**src/rtl/uart_periph.sv**
```systemverilog
// uart_periph: APB slave UART with a small TX FIFO, a single-byte RX holding
// register, overrun/framing flags and a programmable bit-period divisor.
module uart_periph #(
    parameter int          FIFO_DEPTH = 4,
    parameter logic [15:0] DIV_RESET  = 16'd10415
) (
    input  logic        PCLK,
    input  logic        PRESET,
    input  logic [3:0]  PADDR,
    input  logic [31:0] PWDATA,
    input  logic        PWRITE,
    input  logic        PENABLE,
    input  logic        PSEL,
    output logic [31:0] PRDATA,
    output logic        PREADY,
    input  logic        rx,
    output logic        tx
);
    localparam int AW = $clog2(FIFO_DEPTH);
    localparam logic [AW:0] FULL_CNT = (AW + 1)'(FIFO_DEPTH);

    typedef enum logic [1:0] {S_IDLE, S_START, S_DATA, S_STOP} state_t;

    // APB handshake: first access cycle schedules PREADY, the PREADY cycle commits
    logic access, commit;
    logic wr_usr, wr_utd, wr_div, rd_urd;
    assign access = PSEL & PENABLE & ~PREADY;
    assign commit = PSEL & PENABLE & PREADY;
    assign wr_usr = commit &  PWRITE & (PADDR[3:2] == 2'd0);
    assign wr_utd = commit &  PWRITE & (PADDR[3:2] == 2'd1);
    assign wr_div = commit &  PWRITE & (PADDR[3:2] == 2'd3);
    assign rd_urd = commit & ~PWRITE & (PADDR[3:2] == 2'd2);

    logic [15:0]   div_q;
    logic [7:0]    rxd;
    logic          rx_valid, overrun, frame_err;
    logic          tx_full, fifo_empty, tx_empty, tx_pop, push;
    logic [7:0]    fifo_mem [FIFO_DEPTH];
    logic [AW-1:0] wr_ptr, rd_ptr;
    logic [AW:0]   count;
    state_t        tx_state, rx_state;
    logic [15:0]   tx_cnt, rx_cnt;
    logic [7:0]    tx_sh, rx_sh;
    logic [2:0]    tx_bit, rx_bit;
    logic          rx_meta, rx_s;
    logic [31:0]   rdata;

    // Read multiplexer for the register addressed during the access cycle
    always_comb begin
        // NOTE: default first so every path assigns rdata and no latch is inferred.
        rdata = '0;
        case (PADDR[3:2])
            2'd0:    rdata[4:0]  = {frame_err, overrun, rx_valid, tx_empty, tx_full};
            2'd2:    rdata[7:0]  = rxd;
            2'd3:    rdata[15:0] = div_q;
            default: rdata       = '0;
        endcase
    end

    // Registered APB response: one wait state, PRDATA zero outside PREADY
    always_ff @(posedge PCLK) begin
        // NOTE: non-blocking assignments for all clocked state so every register
        // samples pre-edge values regardless of statement order.
        if (PRESET) begin
            PREADY <= 1'b0;
            PRDATA <= '0;
        end else begin
            PREADY <= access;
            PRDATA <= access ? rdata : '0;
        end
    end

    // Divisor register
    always_ff @(posedge PCLK) begin
        if (PRESET)      div_q <= DIV_RESET;
        else if (wr_div) div_q <= PWDATA[15:0];
    end

    // TX FIFO control; a push while full is accepted only if the head pops now
    assign tx_full    = (count == FULL_CNT);
    assign fifo_empty = (count == '0);
    assign tx_pop     = ~fifo_empty &
                        ((tx_state == S_IDLE) | ((tx_state == S_STOP) & (tx_cnt == 16'd0)));
    assign push       = wr_utd & (~tx_full | tx_pop);
    assign tx_empty   = fifo_empty & (tx_state == S_IDLE);

    // FIFO storage
    always_ff @(posedge PCLK) begin
        // NOTE: storage is deliberately not reset; pointers and count define validity.
        if (push) fifo_mem[wr_ptr] <= PWDATA[7:0];
    end

    // FIFO pointers and occupancy
    always_ff @(posedge PCLK) begin
        if (PRESET) begin
            wr_ptr <= '0;
            rd_ptr <= '0;
            count  <= '0;
        end else begin
            if (push)   wr_ptr <= wr_ptr + 1'b1;
            if (tx_pop) rd_ptr <= rd_ptr + 1'b1;
            case ({push, tx_pop})
                2'b10:   count <= count + 1'b1;
                2'b01:   count <= count - 1'b1;
                default: count <= count;
            endcase
        end
    end

    // TX state machine; STOP chains straight into the next START when data waits
    always_ff @(posedge PCLK) begin
        if (PRESET) begin
            tx_state <= S_IDLE;
            tx       <= 1'b1;
            tx_cnt   <= '0;
            tx_sh    <= '0;
            tx_bit   <= '0;
        end else begin
            case (tx_state)
                S_IDLE: begin
                    tx <= 1'b1;
                    if (tx_pop) begin
                        tx_sh    <= fifo_mem[rd_ptr];
                        tx       <= 1'b0;
                        tx_cnt   <= div_q;
                        tx_state <= S_START;
                    end
                end
                S_START: begin
                    if (tx_cnt == 16'd0) begin
                        tx       <= tx_sh[0];
                        tx_cnt   <= div_q;
                        tx_bit   <= '0;
                        tx_state <= S_DATA;
                    end else begin
                        tx_cnt <= tx_cnt - 16'd1;
                    end
                end
                S_DATA: begin
                    if (tx_cnt == 16'd0) begin
                        tx_cnt <= div_q;
                        if (tx_bit == 3'd7) begin
                            tx       <= 1'b1;
                            tx_state <= S_STOP;
                        end else begin
                            tx     <= tx_sh[1];
                            tx_sh  <= tx_sh >> 1;
                            tx_bit <= tx_bit + 3'd1;
                        end
                    end else begin
                        tx_cnt <= tx_cnt - 16'd1;
                    end
                end
                default: begin // S_STOP
                    if (tx_cnt == 16'd0) begin
                        if (tx_pop) begin
                            tx_sh    <= fifo_mem[rd_ptr];
                            tx       <= 1'b0;
                            tx_cnt   <= div_q;
                            tx_state <= S_START;
                        end else begin
                            tx_state <= S_IDLE;
                        end
                    end else begin
                        tx_cnt <= tx_cnt - 16'd1;
                    end
                end
            endcase
        end
    end

    // Two-flop synchroniser for the asynchronous serial input
    always_ff @(posedge PCLK) begin
        if (PRESET) begin
            rx_meta <= 1'b1;
            rx_s    <= 1'b1;
        end else begin
            rx_meta <= rx;
            rx_s    <= rx_meta;
        end
    end

    logic [16:0] div_p1;
    logic [15:0] half;
    logic        stop_sample;
    assign div_p1      = {1'b0, div_q} + 17'd1;
    assign half        = div_p1[16:1];
    assign stop_sample = (rx_state == S_STOP) & (rx_cnt == 16'd0);

    // RX state machine: mid-start check, then one sample per bit period
    always_ff @(posedge PCLK) begin
        if (PRESET) begin
            rx_state <= S_IDLE;
            rx_cnt   <= '0;
            rx_sh    <= '0;
            rx_bit   <= '0;
        end else begin
            case (rx_state)
                S_IDLE: begin
                    if (!rx_s) begin
                        rx_cnt   <= half;
                        rx_state <= S_START;
                    end
                end
                S_START: begin
                    if (rx_cnt <= 16'd1) begin
                        if (!rx_s) begin
                            rx_cnt   <= div_q;
                            rx_bit   <= '0;
                            rx_state <= S_DATA;
                        end else begin
                            rx_state <= S_IDLE;
                        end
                    end else begin
                        rx_cnt <= rx_cnt - 16'd1;
                    end
                end
                S_DATA: begin
                    if (rx_cnt == 16'd0) begin
                        rx_sh  <= {rx_s, rx_sh[7:1]};
                        rx_cnt <= div_q;
                        if (rx_bit == 3'd7) rx_state <= S_STOP;
                        else                rx_bit   <= rx_bit + 3'd1;
                    end else begin
                        rx_cnt <= rx_cnt - 16'd1;
                    end
                end
                default: begin // S_STOP
                    if (rx_cnt == 16'd0) rx_state <= S_IDLE;
                    else                 rx_cnt   <= rx_cnt - 16'd1;
                end
            endcase
        end
    end

    // RX holding register and status flags; sets take priority over clears
    always_ff @(posedge PCLK) begin
        if (PRESET) begin
            rxd       <= '0;
            rx_valid  <= 1'b0;
            overrun   <= 1'b0;
            frame_err <= 1'b0;
        end else begin
            if (wr_usr && PWDATA[3]) overrun   <= 1'b0;
            if (wr_usr && PWDATA[4]) frame_err <= 1'b0;
            if (rd_urd)              rx_valid  <= 1'b0;
            if (stop_sample) begin
                if (!rx_s) begin
                    frame_err <= 1'b1;
                end else if (rx_valid && !rd_urd) begin
                    overrun <= 1'b1;
                end else begin
                    rxd      <= rx_sh;
                    rx_valid <= 1'b1;
                end
            end
        end
    end

    logic unused_bits;
    assign unused_bits = ^{PADDR[1:0], PWDATA[31:16], div_p1[0]};

endmodule

```
**config.mk**
```make
export PLATFORM = asap7
export DESIGN_NAME = uart_periph
export DESIGN_NICKNAME = d
export VERILOG_FILES = /design/src/rtl/uart_periph.sv
export SDC_FILE = /design/constraint.sdc
export NUM_CORES = 1
export LEC_CHECK = 0
export ABC_AREA = 1
export ABC_CLOCK_PERIOD_IN_PS = 360
export BUFFER_PORTS_ARGS = -buffer_cell BUFx4_ASAP7_75t_R
export CELL_PAD_IN_SITES_DETAIL_PLACEMENT = 0
export CELL_PAD_IN_SITES_GLOBAL_PLACEMENT = 2
export CORE_ASPECT_RATIO = 1.75
export CORE_MARGIN = 2
export CORE_UTILIZATION = 39
export CORNER = TC
export DETAILED_ROUTE_END_ITERATION = 16
export PLACE_DENSITY = 0.93
export SYNTH_ARGS = -nofsm -noshare
export SYNTH_HDL_FRONTEND = slang
export SYNTH_SLANG_ARGS = --single-unit
```
**constraint.sdc**
```tcl
# times in ps, capacitances in fF
create_clock -name PCLK -period 360 [get_ports PCLK]
set_input_delay 36 -clock PCLK [delete_from_list [all_inputs] [get_ports PCLK]]
set_output_delay 36 -clock PCLK [all_outputs]
set_load 10 [all_outputs]
```
### Word-level counts from Yosys, hierarchy flattened

Memory sizes are Yosys's and may differ from the RTL's. A register that Yosys moved wholly into a read port is not among the register bits.
Index checks and enable logic that the tools add are counted.

* logic and storage cells: 176
* bits in writable memories: 32
* memory bits (read-only): 0
* memories: 1
* register bits: 128
* bits in latches: 0

* mux-type cells: 63
* add/sub/neg operators: 9
* $mul: 0
* $lt $le $gt $ge: 1
* eq/ne operators: 27
* bitwise logic cells: 24
* div/mod/pow operators: 0
* shifts and indexed selects: 0
* reduce and logical (&&, ||, !) cells: 28

Memory list
* fifo_mem: depth 4, bits a word 8, rd ports 1, clocked after Yosys merged registers in 1, write ports 1, line 38 `logic [7:0] fifo_mem [FIFO_DEPTH];`

Operators by type and width (count)
* 16-bit 2-to-1 mux: 8
* 16-bit one-hot mux with 3 select lines: 1
* 16-bit zero test: 2
* 8-bit 2-to-1 mux: 4
* 16-bit one-hot mux with 2 select lines: 1
* 16-bit by 1-bit subtractor with 16-bit output (second input constant): 2
* 2-bit 2-to-1 mux: 13
* 3-bit one-hot mux with 2 select lines: 4
* 8-bit one-hot mux with 3 select lines: 1
* 2-bit != test (second input constant): 11
* 3-bit 2-to-1 mux: 7
* 1-bit 2-to-1 mux: 20
* 16-bit by 1-bit adder with 17-bit output (second input constant): 1
* 16-bit by 1-bit <= comparator with 1-bit output (second input constant): 1
* 5-bit one-hot mux with 3 select lines: 1
* 5-bit AND reduction: 3
* 1-bit AND: 14
* 2-bit equality test (second input constant): 7
* 2-bit one-hot mux with 3 select lines: 2
* 4-bit AND reduction: 3
* 3-bit by 1-bit adder with 3-bit output (second input constant): 3
* 3-bit equality test (second input constant): 3
* 2-bit by 1-bit equality test with 1-bit output (second input constant): 4
* 1-bit inverter: 8
* 17 further kinds: 28

### Depth between registers and ports, before layout

Gate-level depths: netlist of run 1.

* depth in word-level cells: 9
* mapped depth: 11
* depth with buffers taken out: 10

### Worst setup path before layout of run 1

OpenSTA, ideal clock, no wires.

* kind: register to register
* from: reg rx_cnt[1]
* to: reg rx_cnt[14]
* period minus slack after synthesis: 327.6 ps
* data required time: 339.0 ps
* setup time: 21.0 ps
* cell stages (with the launch flop): 12
* slack: 32.4 ps
* arrival: 306.6 ps
* buffers on the path: 1
* cells stage by stage: DFFHQNx1 > NAND2x2 > NOR2x2 > NAND2x2 > INVx4 > NAND2x2 > OAI21x1 > AOI21x1 > INVx3 > BUFx6f > AO21x1 > AOI21x1

* cells in the longest elaborated chain, start to end: 3
* elaborated cells between the ends (all ways): 10
* classes of those cells: 1 x add/sub; 1 x order compare; 2 x eq/ne; 4 x mux; 2 x reduce/logical

Ends and longest elaborated chain
* start: declaration: line 42 `logic [15:0] tx_cnt, rx_cnt;`
* start signal: assignment: line 201 `rx_cnt <= half;`
* start signal: assignment: line 208 `rx_cnt <= div_q;`
* start signal: assignment: line 215 `rx_cnt <= rx_cnt - 16'd1;`
* 16-bit by 1-bit subtractor with 16-bit output, or another cell as far along: line 215, 225, 230
* 16-bit 2-to-1 mux, or another cell as far along: line 229 `if (rx_cnt == 16'd0) rx_state <= S_IDLE;`
* 16-bit one-hot mux with 3 select lines / 3-bit AND reduction (equally long branches)

Parallel ways exist; a longest one is shown, timed or not. The select of a mux whose other input is x is not followed.
A chain may end at the register's enable or synchronous reset.

### Worst setup path after layout of run 1

* from: reg tx_state[0]
* to: reg wr_ptr[0]

* cells in the longest elaborated chain, start to end: 6
* elaborated cells between the ends (all ways): 7
* classes of those cells: 1 x eq/ne; 5 x bitwise; 1 x reduce/logical

Ends and longest elaborated chain
* start: declaration: line 41 `state_t tx_state, rx_state;`
* start signal: assignment: line 113 `tx_state <= S_IDLE;`
* start signal: assignment: line 126 `tx_state <= S_START;`
* start signal: assignment: line 134 `tx_state <= S_DATA;`
* 2-bit equality test: line 83 `((tx_state == S_IDLE) | ((tx_state == S_STOP) & (tx_cnt == 16'd0)));`
* 1-bit AND: line 83
* 1-bit OR (*): line 83
* 1-bit AND (*): line 82 `assign tx_pop = ~fifo_empty &`
* 1-bit OR (*): line 84 `assign push = wr_utd & (~tx_full | tx_pop);`
* 1-bit AND (*): line 84
* end signal: assignment: line 100 `if (push) wr_ptr <= wr_ptr + 1'b1;`
* end: declaration: line 39 `logic [AW-1:0] wr_ptr, rd_ptr;`

Mark *: on every way between the ends. The rest lies on a longest branch, timed or not.

==> results.md, run 1 <==
| Quantity | Value |
|---|---|
| Peak ir drop on the vdd network | 5050 uV |
| Clock net sink count | 146 |
| Path class of the lowest-slack min-delay path | in -> reg |
| Clock transition at the registers of the reported paths | 14 ps |
| Yosys cell types | 31 |
| Setup CP Type | reg -> reg |
| Die outline width | 17.4 um |
| Crit share post-route | 0.956 |
| Resized Gates After CTS | 0 |
| Yosys warnings | 1 |
| ANT nets after route | 0 |
| Last weighted congestion value of the routability-driven placer | 0.562 |
| Chip Height | 27.4 um |
| Pin slew with the least headroom to its limit | 155 ps |
| Insertion delay of the later-clocked pin in the worst-skew pair | 81 ps |
| First-pass GRT wire length | 4.23 mm |
| Count of state elements after synthesis | 146 |
| Total iterations of the first detailed-routing run | 4 |
| Total length of routed wires | 2.70 mm |
| Total standard cell area after synthesis | 122 um2 |
| Status | finished, final reports clean |
| Drt wl/cell | 2.14 um |
| Max Fclk | 2.91 GHz |
| Kind of end point of the critical path | register |
| # nets final | 1122 |
| Estimated wirelength of the detail-placed design | 2.08 mm |
| DRC violation total after the first TritonRoute iteration | 191 |
| Total track usage | 0.0688 |
| Effective utilization at floorplan | 0.397 |
| Final count of pins violating max slew | 0 |
| Power density over the cells | 17900 nW/um2 |
| Data arrival time of the worst path | 409 ps |
| Inserted Clock Buffers | 17 |
| Max FO, Critical Path | 34 |
| Vias in the first global route | 8071 |
| Post-Synthesis Cells | 1028 |
| Final Hold Fails | 0 |
| Pin count of the biggest net entering global routing | 57 |
| Clock tree buffer depth | 2 |
| PnR worst setup slack | 15.9 ps |
| Number of max-capacitance violations reported | 0 |
| Residual DRC | 0 |
| Final total negative setup slack | 0 ps |
| Register area share after synthesis | 0.348 |
| Root Driver | BUFx8 |
| Level count of the clock H-tree | 4 |
| Share of post-route cells with drive strength above 1 | 0.206 |
| Number of vias after detailed routing | 8486 |
| Clock tree from TritonCTS | done |
| Time the final worst path needs with I/O delays and setup | 344 ps |
| Largest clock skew in the final design | 8.89 ps |
| Area growth from synthesis to final layout | 13.7% |
| Number of top-level pins | 76 |
| Number of core rows | 86 |
| Leakage power | 0.127 uW |
| Core area | 308 um2 |
| Mapped Avg Cell Area | 0.119 um2 |
| Launching element type of the critical path | register |
| Pre-CTS worst setup slack | 18.6 ps |
| Worst endpoint required time | 424 ps |
| RSZ-0062 raised after global routing | false |
| Number of filler cells placed in the layout | 1629 |
| Via density | 6.71 |
| Relative max-transition margin | 0.516 |
| Port buffer count | 41 |
| Final setup violating endpoints | 0 |
| Worst hold margin | 7.91 ps |
| Total congestion overflow | 0 |
| Number of antenna repair diodes | 0 |
| Die area | 477 um2 |
==> timing repair <==
action                                 in CTS  in global routing
setup buffers                               0                  0
hold buffers                                9                  0
endpoints found under the hold margin      17                  0
==> cells in the final DEF (no fill, tap or decap), drive strengths merged, types with 33 or more instances in the layout <==
cell type / n
AND2: 42
AND3: 33
AO21: 142
AOI21: 83
BUF: 96
DFFHQN: 146
INV: 134
NAND2: 110
NOR2: 72
OAI21: 47
OR3: 70
==> power by group <==
part	switching [uW]	internal, uW
sequential	77.6	616
combinational	683	444
clock	231	440
total	991	1500
==> stage by stage <==
stage	power [uW]	cell area, um2	utilization	instances
after floorplan	1710	123	-	1043
after global placement	1830	130	0.422	1224
after detailed placement	1830	130	0.422	1224
after global routing	2570	139	0.451	1264
after CTS	2500	139	0.451	1264
final	2490	139	0.451	1264
==> worst max-delay path, stage by stage, from the launching register on <==
cell      delay [ps]
DFFHQNx1          75
NAND2x2           32
INVx2             18
NOR2x2            24
NOR2x1            27
INVx1             21
AOI21x1           15
OA21x2            28
BUFx6f            28
NAND2x1           24
AND3x1            28
==> synth_stat cells <==
| cell type | instances | area, um2 |
|---|---|---|
| NOR2x2 | 5 | 0.729 |
| BUFx3 | 1 | 0.0875 |
| AO21x1 | 142 | 12.4 |
| NOR2x1 | 67 | 5.86 |
| INVx3 | 1 | 0.0729 |
| BUFx2 | 51 | 3.72 |
| INVx1 | 126 | 5.51 |
| BUFx6f | 1 | 0.146 |
| NAND2x1 | 103 | 9.01 |
| AOI211x1 | 10 | 1.75 |
| AOI22x1 | 8 | 1.17 |
| OR2x2 | 4 | 0.350 |
| AOI21x1 | 83 | 9.68 |
| NAND2x2 | 7 | 1.02 |
| TIELOx1 | 1 | 0.0437 |
| NAND3x1 | 5 | 0.802 |
| OR4x1 | 6 | 0.612 |
| OR3x1 | 70 | 6.12 |
| NOR3x1 | 3 | 0.481 |
| XNOR2x2 | 1 | 0.160 |
| OAI21x1 | 47 | 5.48 |
| OA22x2 | 7 | 1.02 |
| INVx2 | 1 | 0.0583 |
| OA21x2 | 32 | 3.27 |
| AND2x2 | 42 | 3.67 |
| AND3x1 | 33 | 2.89 |
| INVx4 | 1 | 0.0875 |
| DFFHQNx1 | 146 | 42.6 |
| OA211x2 | 9 | 1.05 |
| XOR2x2 | 13 | 2.08 |
| AOI221x1 | 2 | 0.408 |
==> area by class of cell <==
cell class                      instances  area (um2)  share of cell area
Tie cell                               16       0.700             0.00503
Clock inverter                          6       0.816             0.00587
Sequential cell                       146        42.6               0.306
Clock buffer                           25        7.29              0.0524
Inverter                              129        5.73              0.0412
Multi-Input combinational cell        699        70.0               0.504
Timing Repair Buffer                   71        6.91              0.0497
Tap cell                              172        5.02              0.0361
==> path summary, 6_finish.rpt <==
check / slack (ps) / cells after the start / endpoint / startpoint
hold / removal: 8 / 4 / fifo_mem[0][7] / PWDATA[7]
hold reg to reg: 42 / 1 / rx_s / rx_meta
setup reg to reg: 16 / 10 / wr_ptr[0] / tx_state[0]
setup / recovery: 16 / 10 / wr_ptr[0] / tx_state[0]
==> cell families after synthesis <==
kind of cell | share of synthesized area
AND/OR/NAND/NOR | 0.258
AO/OA/AOI/OAI | 0.296
buffers and inverters | 0.0791
flip-flops | 0.348
XOR/XNOR | 0.0184
other | 0.000358
==> registers in the layout (all words and copies together) (netlist names), 2 cells and up, named ones only <==
name	count
count	3
tx_state	2
tx_sh	8
rx_state	2
rx_sh	8
PRDATA	16
rxd	8
rx_cnt	16
rx_bit	3
rd_ptr	2
tx_cnt	16
fifo_mem	32
div_q	16
wr_ptr	2
tx_bit	3
==> layer usage <==
metal / wire length [um] / track usage / up-vias
M7: 0 / 0 / -
M6: 0 / 0 / 0
M5: 46 / 0.0159 / 0
M4: 145 / 0.0191 / 45
M3: 1530 / 0.159 / 270
M2: 980 / 0.134 / 4671
M1: - / - / 3500
(Power assumes the default switching activity.)
==> inputs of run 2 (changes only) <==
- CORE_UTILIZATION: 39 -> 40
- CTS_BUF_LIST: default -> BUFx8_ASAP7_75t_R
- PLACE_DENSITY: 0.93 -> 0.94
==> run 2 against run 1 <==
Against the previous run:
- total power shrank 10%
- worst hold slack lost 0.87 ps
- wire length grew 0.70%
- flip-flop and latch count is the same
- global-route usage grew 0.20 points
- setup slack gained 2.9 ps
- sequential share of layout area grew 0.74 points
- cell area shrank 2.4%
- maximum frequency grew 0.86%
- register-to-register slack gained 3 ps
- critical path type unchanged
==> results.md, run 2 (same netlist as run 1, synthesis figures left out) <==
| Quantity | Value | Change |
|---|---|---|
| Status | finished, final reports clean |  |
| Total iterations of the first detailed-routing run | 4 | unchanged |
| Post-route standard cell area excluding fillers | 136 um2 | -2.4% |
| Endpoint with the worst hold slack | frame_err |  |
| Clock net sink count | 146 | unchanged |
| Port buffer count | 41 | unchanged |
| Data arrival time of the worst path | 393 ps | -15 ps |
| Chip Height | 27.1 um | -1.1% |
| Final total negative setup slack | 0 ps | unchanged |
| Last weighted congestion value of the routability-driven placer | 0.571 | +1.5% |
| Max FO, Critical Path | 19 | -44% |
| Root Driver | BUFx8 |  |
| Pre-CTS worst setup slack | 19.6 ps | +1.01 ps |
| ANT nets after route | 0 | unchanged |
| Final Hold Fails | 0 | unchanged |
| Power density over the cells | 16400 nW/um2 | -8.3% |
| First-pass GRT wire length | 4.21 mm | -0.26% |
| Number of antenna repair diodes | 0 | unchanged |
| Time the final worst path needs with I/O delays and setup | 341 ps | -2.94 ps |
| Kind of end point of the critical path | register |  |
| Number of core rows | 85 | -1.2% |
| Clock tree buffer depth | 2 | unchanged |
| Inserted Clock Buffers | 17 | unchanged |
| Max stage delay on crit path | 75 ps | about the same |
| Effective utilization at floorplan | 0.406 | +0.00962 |
| Final count of pins violating max slew | 0 | unchanged |
| Cell Chain, Critical Path | NAND2x2 -> INVx2 -> NOR2x2 -> NOR2x1 -> INVx1 -> AOI21x1 -> OA21x2 -> BUFx6f -> AO21x1 -> NAND2x1 |  |
| PnR worst setup slack | 18.9 ps | +2.94 ps |
| Total congestion overflow | 0 | unchanged |
| RSZ-0062 raised after global routing | false |  |
| DRC violation total after the first TritonRoute iteration | 167 | -13% |
| Pin slew with the least headroom to its limit | 159 ps | +4.67 ps |
| Most common library cell in the layout ignoring fill and taps | DFFHQNx1 |  |
| Leakage power | 0.120 uW | -5.4% |
| Worst flop-to-flop path endpoint | fifo_mem[2][7] |  |
| Power consumption | 2230 uW | -10% |
| Reg-to-reg slack, setup | 19 ps | +3 ps |
| Worst hold margin | 7.03 ps | -0.875 ps |
| Total length of routed wires | 2.72 mm | +0.70% |
| Reg2reg path depth | 10 | unchanged |
| Relative max-transition margin | 0.502 | -0.0146 |
| Hold Path Stages | 3 | -1 |
| Peak ir drop on the vdd network | 3370 uV | -33% |
| Number of max-capacitance violations reported | 0 | unchanged |
| Crit share post-route | 0.948 | -0.00817 |
| Worst endpoint required time | 412 ps | -13 ps |
| Clock transition at the registers of the reported paths | 18 ps | +3 ps |
| Number of vias after detailed routing | 8596 | +1.3% |
| Largest clock skew in the final design | 4.73 ps | -4.16 ps |
| Pin count of the biggest net entering global routing | 36 | -37% |
| Commonest cells after routing, fill and taps aside | 146 x DFFHQNx1, 142 x AO21x1, 127 x INVx1, 103 x NAND2x1, 83 x AOI21x1 |  |
| Die area | 467 um2 | -2.0% |
| Slowest CP cell | DFFHQNx1 |  |
| Post-DP Area | 130 um2 | +0.13% |
| Final setup violating endpoints | 0 | unchanged |
| Register name with the most flops | fifo_mem |  |
| Worst hold path startpoint | PWDATA[4] |  |
| Residual DRC | 0 | unchanged |
| Clock tree from TritonCTS | done |  |
| Core area | 301 um2 | -2.4% |
| Max Fclk | 2.93 GHz | +0.86% |
| Path class of the lowest-slack min-delay path | in -> reg |  |
| Vias in the first global route | 8154 | +1.0% |
| Via density | 6.83 | +1.8% |
| Die outline width | 17.2 um | -0.97% |
| # nets final | 1118 | -0.36% |
| Max reg flops | 32 | unchanged |
| Drt wl/cell | 2.16 um | +1.2% |
| Launching element type of the critical path | register |  |
| Area growth from synthesis to final layout | 11.0% |  |
| Estimated wirelength of the detail-placed design | 2.13 mm | +2.3% |
| Share of post-route cells with drive strength above 1 | 0.202 | -0.00384 |
| Setup CP Type | reg -> reg |  |
| FF-to-FF Start | tx_state[1] |  |
| Level count of the clock H-tree | 4 | unchanged |
| Post-CTS setup repair buffer count | 0 | unchanged |
| Total track usage | 0.0708 | +0.00196 |
| Insertion delay of the later-clocked pin in the worst-skew pair | 65 ps | -16 ps |
| Number of top-level pins | 76 | unchanged |
run 2: layer usage:
layer	track usage	vias to the layer above	wire [um]
M5	0.0169	0	58
M4	0.0208	46	162
M2	0.132	4753	945
M3	0.169	305	1560
M1	-	3492	-
M6	0	0	0
M7	0	-	0
run 2: worst max-delay path: cells and delay by family, from the launching register on:
| family | cells | cell delay, ps |
|---|---|---|
| AOI/OAI and AO/OA | 3 | 83 |
| buffers and inverters | 3 | 69 |
| DFF | 1 | 75 |
| and+or+nand+nor | 4 | 95 |
run 2: where the power goes:
group	total, uW	switching [uW]	internal [uW]
Sequential	688	76.1	611
Combinational	1150	695	451
Clock	397	207	190
run 2: what timing repair did:
action,CTS,global route
setup endpoints to repair,0,0
resized for setup,0,0
hold buffers,1,0
endpoints found under the hold margin,1,0
run 2: cell type report:
class / count / area, um2
tie: 16 / 0.700
tap: 170 / 4.96
sequential: 146 / 42.6
timing repair buffer: 67 / 6.56
fill: 1612 / 165
clock inverter: 13 / 2.08
clock buffer: 18 / 3.15
multi-input combinational: 699 / 70.0
inverter: 129 / 5.73
run 2: how the worst max path moves through the flow:
stage | start | end | cells past startpoint
floorplan | rx_cnt[1] | rx_cnt[14] | 11
global placement | tx_state[1] | fifo_mem[1][2] | 10
detailed placement | tx_state[1] | fifo_mem[1][1] | 10
CTS | tx_state[1] | fifo_mem[2][7] | 10
global route | tx_state[1] | fifo_mem[0][1] | 10
finish | tx_state[1] | fifo_mem[2][7] | 10
run 2: metrics by stage:
stage / util / std cells
floorplan: - / 1043
global placement: 0.433 / 1226
detailed placement: 0.433 / 1226
CTS: 0.451 / 1258
global route: 0.451 / 1258
finish: 0.451 / 1258
==> inputs of run 3 (changes only) <==
- ABC_CLOCK_PERIOD_IN_PS: 360 -> 295
- CORE_UTILIZATION: 40 -> 36
- PLACE_DENSITY: 0.94 -> 0.9
- clock period: 360 -> 295 ps (I/O delays scaled with it)
==> run 3 against run 2 <==
Against the previous run:
- first-iteration DRC count increased by 7.8%
- clock skew rose by 0.47 ps
- count of clock-buffer cells in the layout decreased by 1
- combinational power increased by 50%
- critical path depth grew 1
- critical endpoint is now rx_cnt[0]
- highest routed layer unchanged
==> results.md, run 3 (same netlist as run 1, synthesis figures left out) <==
| Quantity | Value | Change |
|---|---|---|
| Pre-CTS worst setup slack | -3.74 ps | -23.3 ps |
| Clock tree from TritonCTS | done |  |
| Final count of pins violating max slew | 0 | unchanged |
| Endpoint with the worst hold slack | overrun |  |
| Die outline width | 17.9 um | +4.2% |
| Final total negative setup slack | 0 ps | unchanged |
| Max reg flops | 32 | unchanged |
| Reg2reg path depth | 11 | +1 |
| Peak ir drop on the vdd network | 5910 uV | +75% |
| Max Fclk | 3.40 GHz | +16% |
| Inserted Clock Buffers | 17 | unchanged |
| Cell Count, Final, Fillers Out | 1361 | +8.2% |
| FF-to-FF Start | rx_cnt[6] |  |
| Clock transition at the registers of the reported paths | 18 ps | about the same |
| Pin count of the biggest net entering global routing | 40 | +11% |
| Cell Count Post-Placement | 1310 | +6.9% |
| Status | finished, final reports clean |  |
| Max FO, Critical Path | 5 | -14 |
| Core area | 333 um2 | +11% |
| Relative max-transition margin | 0.533 | +0.0308 |
| Root Driver | BUFx8 |  |
| Effective utilization at floorplan | 0.367 | -0.0394 |
| RSZ-0062 raised after global routing | true |  |
| Insertion delay of the later-clocked pin in the worst-skew pair | 66 ps | about the same |
| Clock net sink count | 146 | unchanged |
| Drt wl/cell | 2.08 um | -3.9% |
| Pin slew with the least headroom to its limit | 150 ps | -9.86 ps |
| Power consumption | 3010 uW | +35% |
| Number of core rows | 89 | +4.7% |
| Commonest cells after routing, fill and taps aside | 145 x DFFHQNx1, 141 x AO21x1, 119 x INVx1, 102 x BUFx3, 100 x NAND2x1 |  |
| Worst flop-to-flop path endpoint | rx_cnt[0] |  |
| Final setup violating endpoints | 0 | unchanged |
| Combined area of the multi-input logic cells | 70.7 um2 | +0.96% |
| Via density | 6.55 | -4.1% |
| Post-route standard cell area excluding fillers | 145 um2 | +6.9% |
| Area growth from synthesis to final layout | 18.7% |  |
| PnR worst setup slack | 0.850 ps | -18.0 ps |
| First-pass GRT wire length | 4.30 mm | +2.1% |
| Total track usage | 0.0669 | -0.00395 |
| Estimated wirelength of the detail-placed design | 2.24 mm | +5.0% |
| Post-DP Area | 138 um2 | +5.8% |
| Number of top-level pins | 76 | unchanged |
| Number of antenna repair diodes | 0 | unchanged |
| Clock tree buffer depth | 2 | unchanged |
| Chip Height | 28.4 um | +4.6% |
| Time the final worst path needs with I/O delays and setup | 294 ps | -47.0 ps |
| Worst endpoint required time | 346 ps | -66 ps |
| Share of post-route cells with drive strength above 1 | 0.283 | +0.0810 |
| Die area | 509 um2 | +9.0% |
| Largest clock skew in the final design | 5.21 ps | +0.474 ps |
| Worst hold path startpoint | PWDATA[3] |  |
| Level count of the clock H-tree | 4 | unchanged |
| Register Area | 42.6 um2 | about the same |
| Launching element type of the critical path | register |  |
| Number of filler cells placed in the layout | 1771 | +9.9% |
| Setup CP Type | reg -> reg |  |
| Data arrival time of the worst path | 345 ps | -48 ps |
| Final Hold Fails | 0 | unchanged |
| Most common library cell in the layout ignoring fill and taps | DFFHQNx1 |  |
| Path class of the lowest-slack min-delay path | in -> reg |  |
| # nets final | 1212 | +8.4% |
| Number of max-capacitance violations reported | 0 | unchanged |
| DRC violation total after the first TritonRoute iteration | 180 | +7.8% |
| Last weighted congestion value of the routability-driven placer | 0.574 | +0.58% |
| Kind of end point of the critical path | register |  |
| Crit share post-route | 0.997 | +0.0495 |
| Register name with the most flops | fifo_mem |  |
| Total iterations of the first detailed-routing run | 4 | unchanged |
| Hold Path Stages | 3 | unchanged |
| Total length of routed wires | 2.83 mm | +4.0% |
| Leakage power | 0.137 uW | +14% |
| Residual DRC | 0 | unchanged |
| ANT nets after route | 0 | unchanged |
| Port buffer count | 41 | unchanged |
| Vias in the first global route | 8393 | +2.9% |
| Power density over the cells | 20700 nW/um2 | +26% |
| Number of vias after detailed routing | 8919 | +3.8% |
| Reg-to-reg slack, setup | 0.9 ps | -18 ps |
| Total congestion overflow | 0 | unchanged |
-- run 3: cell types whose count changed in the layout (fill, tap and decap cells not counted), sizes merged --
cell     delta
CKINVDC     -2
INV         +6
BUF        +91
-- run 3: critical path, stage by stage, from the launching register on --
cell and delay [ps]:
DFFHQNx1 56, NAND2x1 26, NOR2x2 22, NAND2x2 25, INVx4 13, NAND2x2 17
OAI21x1 12, AOI21x1 28, BUFx3 29, INVx4 10, AO21x1 25, AOI21x1 13
-- run 3: what timing repair did --
item / CTS / global route
endpoints found under the hold margin: 1 / 1
gates cloned: 0 / 2
resized for setup: 2 / 23
setup buffers: 0 / 15
hold buffers: 1 / 1
endpoints found under the setup margin: 7 / 81
pin swaps: 0 / 11
-- run 3: where the power goes --
| part | switching (uW) | internal [uW] | total (uW) | leakage (uW) |
|---|---|---|---|---|
| Sequential | 68.0 | 746 | 814 | 0.0321 |
| Clock | 252 | 221 | 473 | 0.00563 |
| Combinational | 950 | 767 | 1720 | 0.0991 |
| Total | 1270 | 1730 | 3010 | 0.137 |
-- run 3: how the worst max path moves through the flow --
stage          cells past startpoint         from    endpoint
3_3_place_gp                       8  tx_state[0]  tx_cnt[11]
6_report                          11    rx_cnt[6]   rx_cnt[0]
3_5_place_dp                       8  tx_state[0]  tx_cnt[11]
2_1_floorplan                     11    rx_cnt[1]  rx_cnt[14]
4_1_cts                           10    rx_cnt[6]   rx_cnt[3]
5_1_grt                           11    rx_cnt[6]   rx_cnt[0]
-- run 3: through the flow --
step | hold slack [ps] | utilization
5_1_grt | 0.332 | 0.435
3_3_place_gp | 52.5 | 0.414
2_1_floorplan | 39.6 | -
4_1_cts | 0.552 | 0.429
3_5_place_dp | 49.7 | 0.414
6_report | 4.46 | 0.435
-- run 3: layout make-up --
| cell class | instances | area share |
|---|---|---|
| tie | 16 | 0.00482 |
| clock buffer | 17 | 0.0205 |
| multi-input combinational | 699 | 0.487 |
| tap | 178 | 0.0357 |
| timing repair buffer | 159 | 0.105 |
| timing repair inverter | 2 | 0.000904 |
| inverter | 129 | 0.0405 |
| sequential | 146 | 0.293 |
| clock inverter | 15 | 0.0121 |
-- run 3: routing by layer --
layer  routed length, um  GRT usage  share of wire
M6                     0          0              0
M3                  1620      0.161           0.57
M4                   144     0.0176          0.051
M7                     0          0              0
M2                   990      0.122           0.35
M5                    74     0.0190          0.026
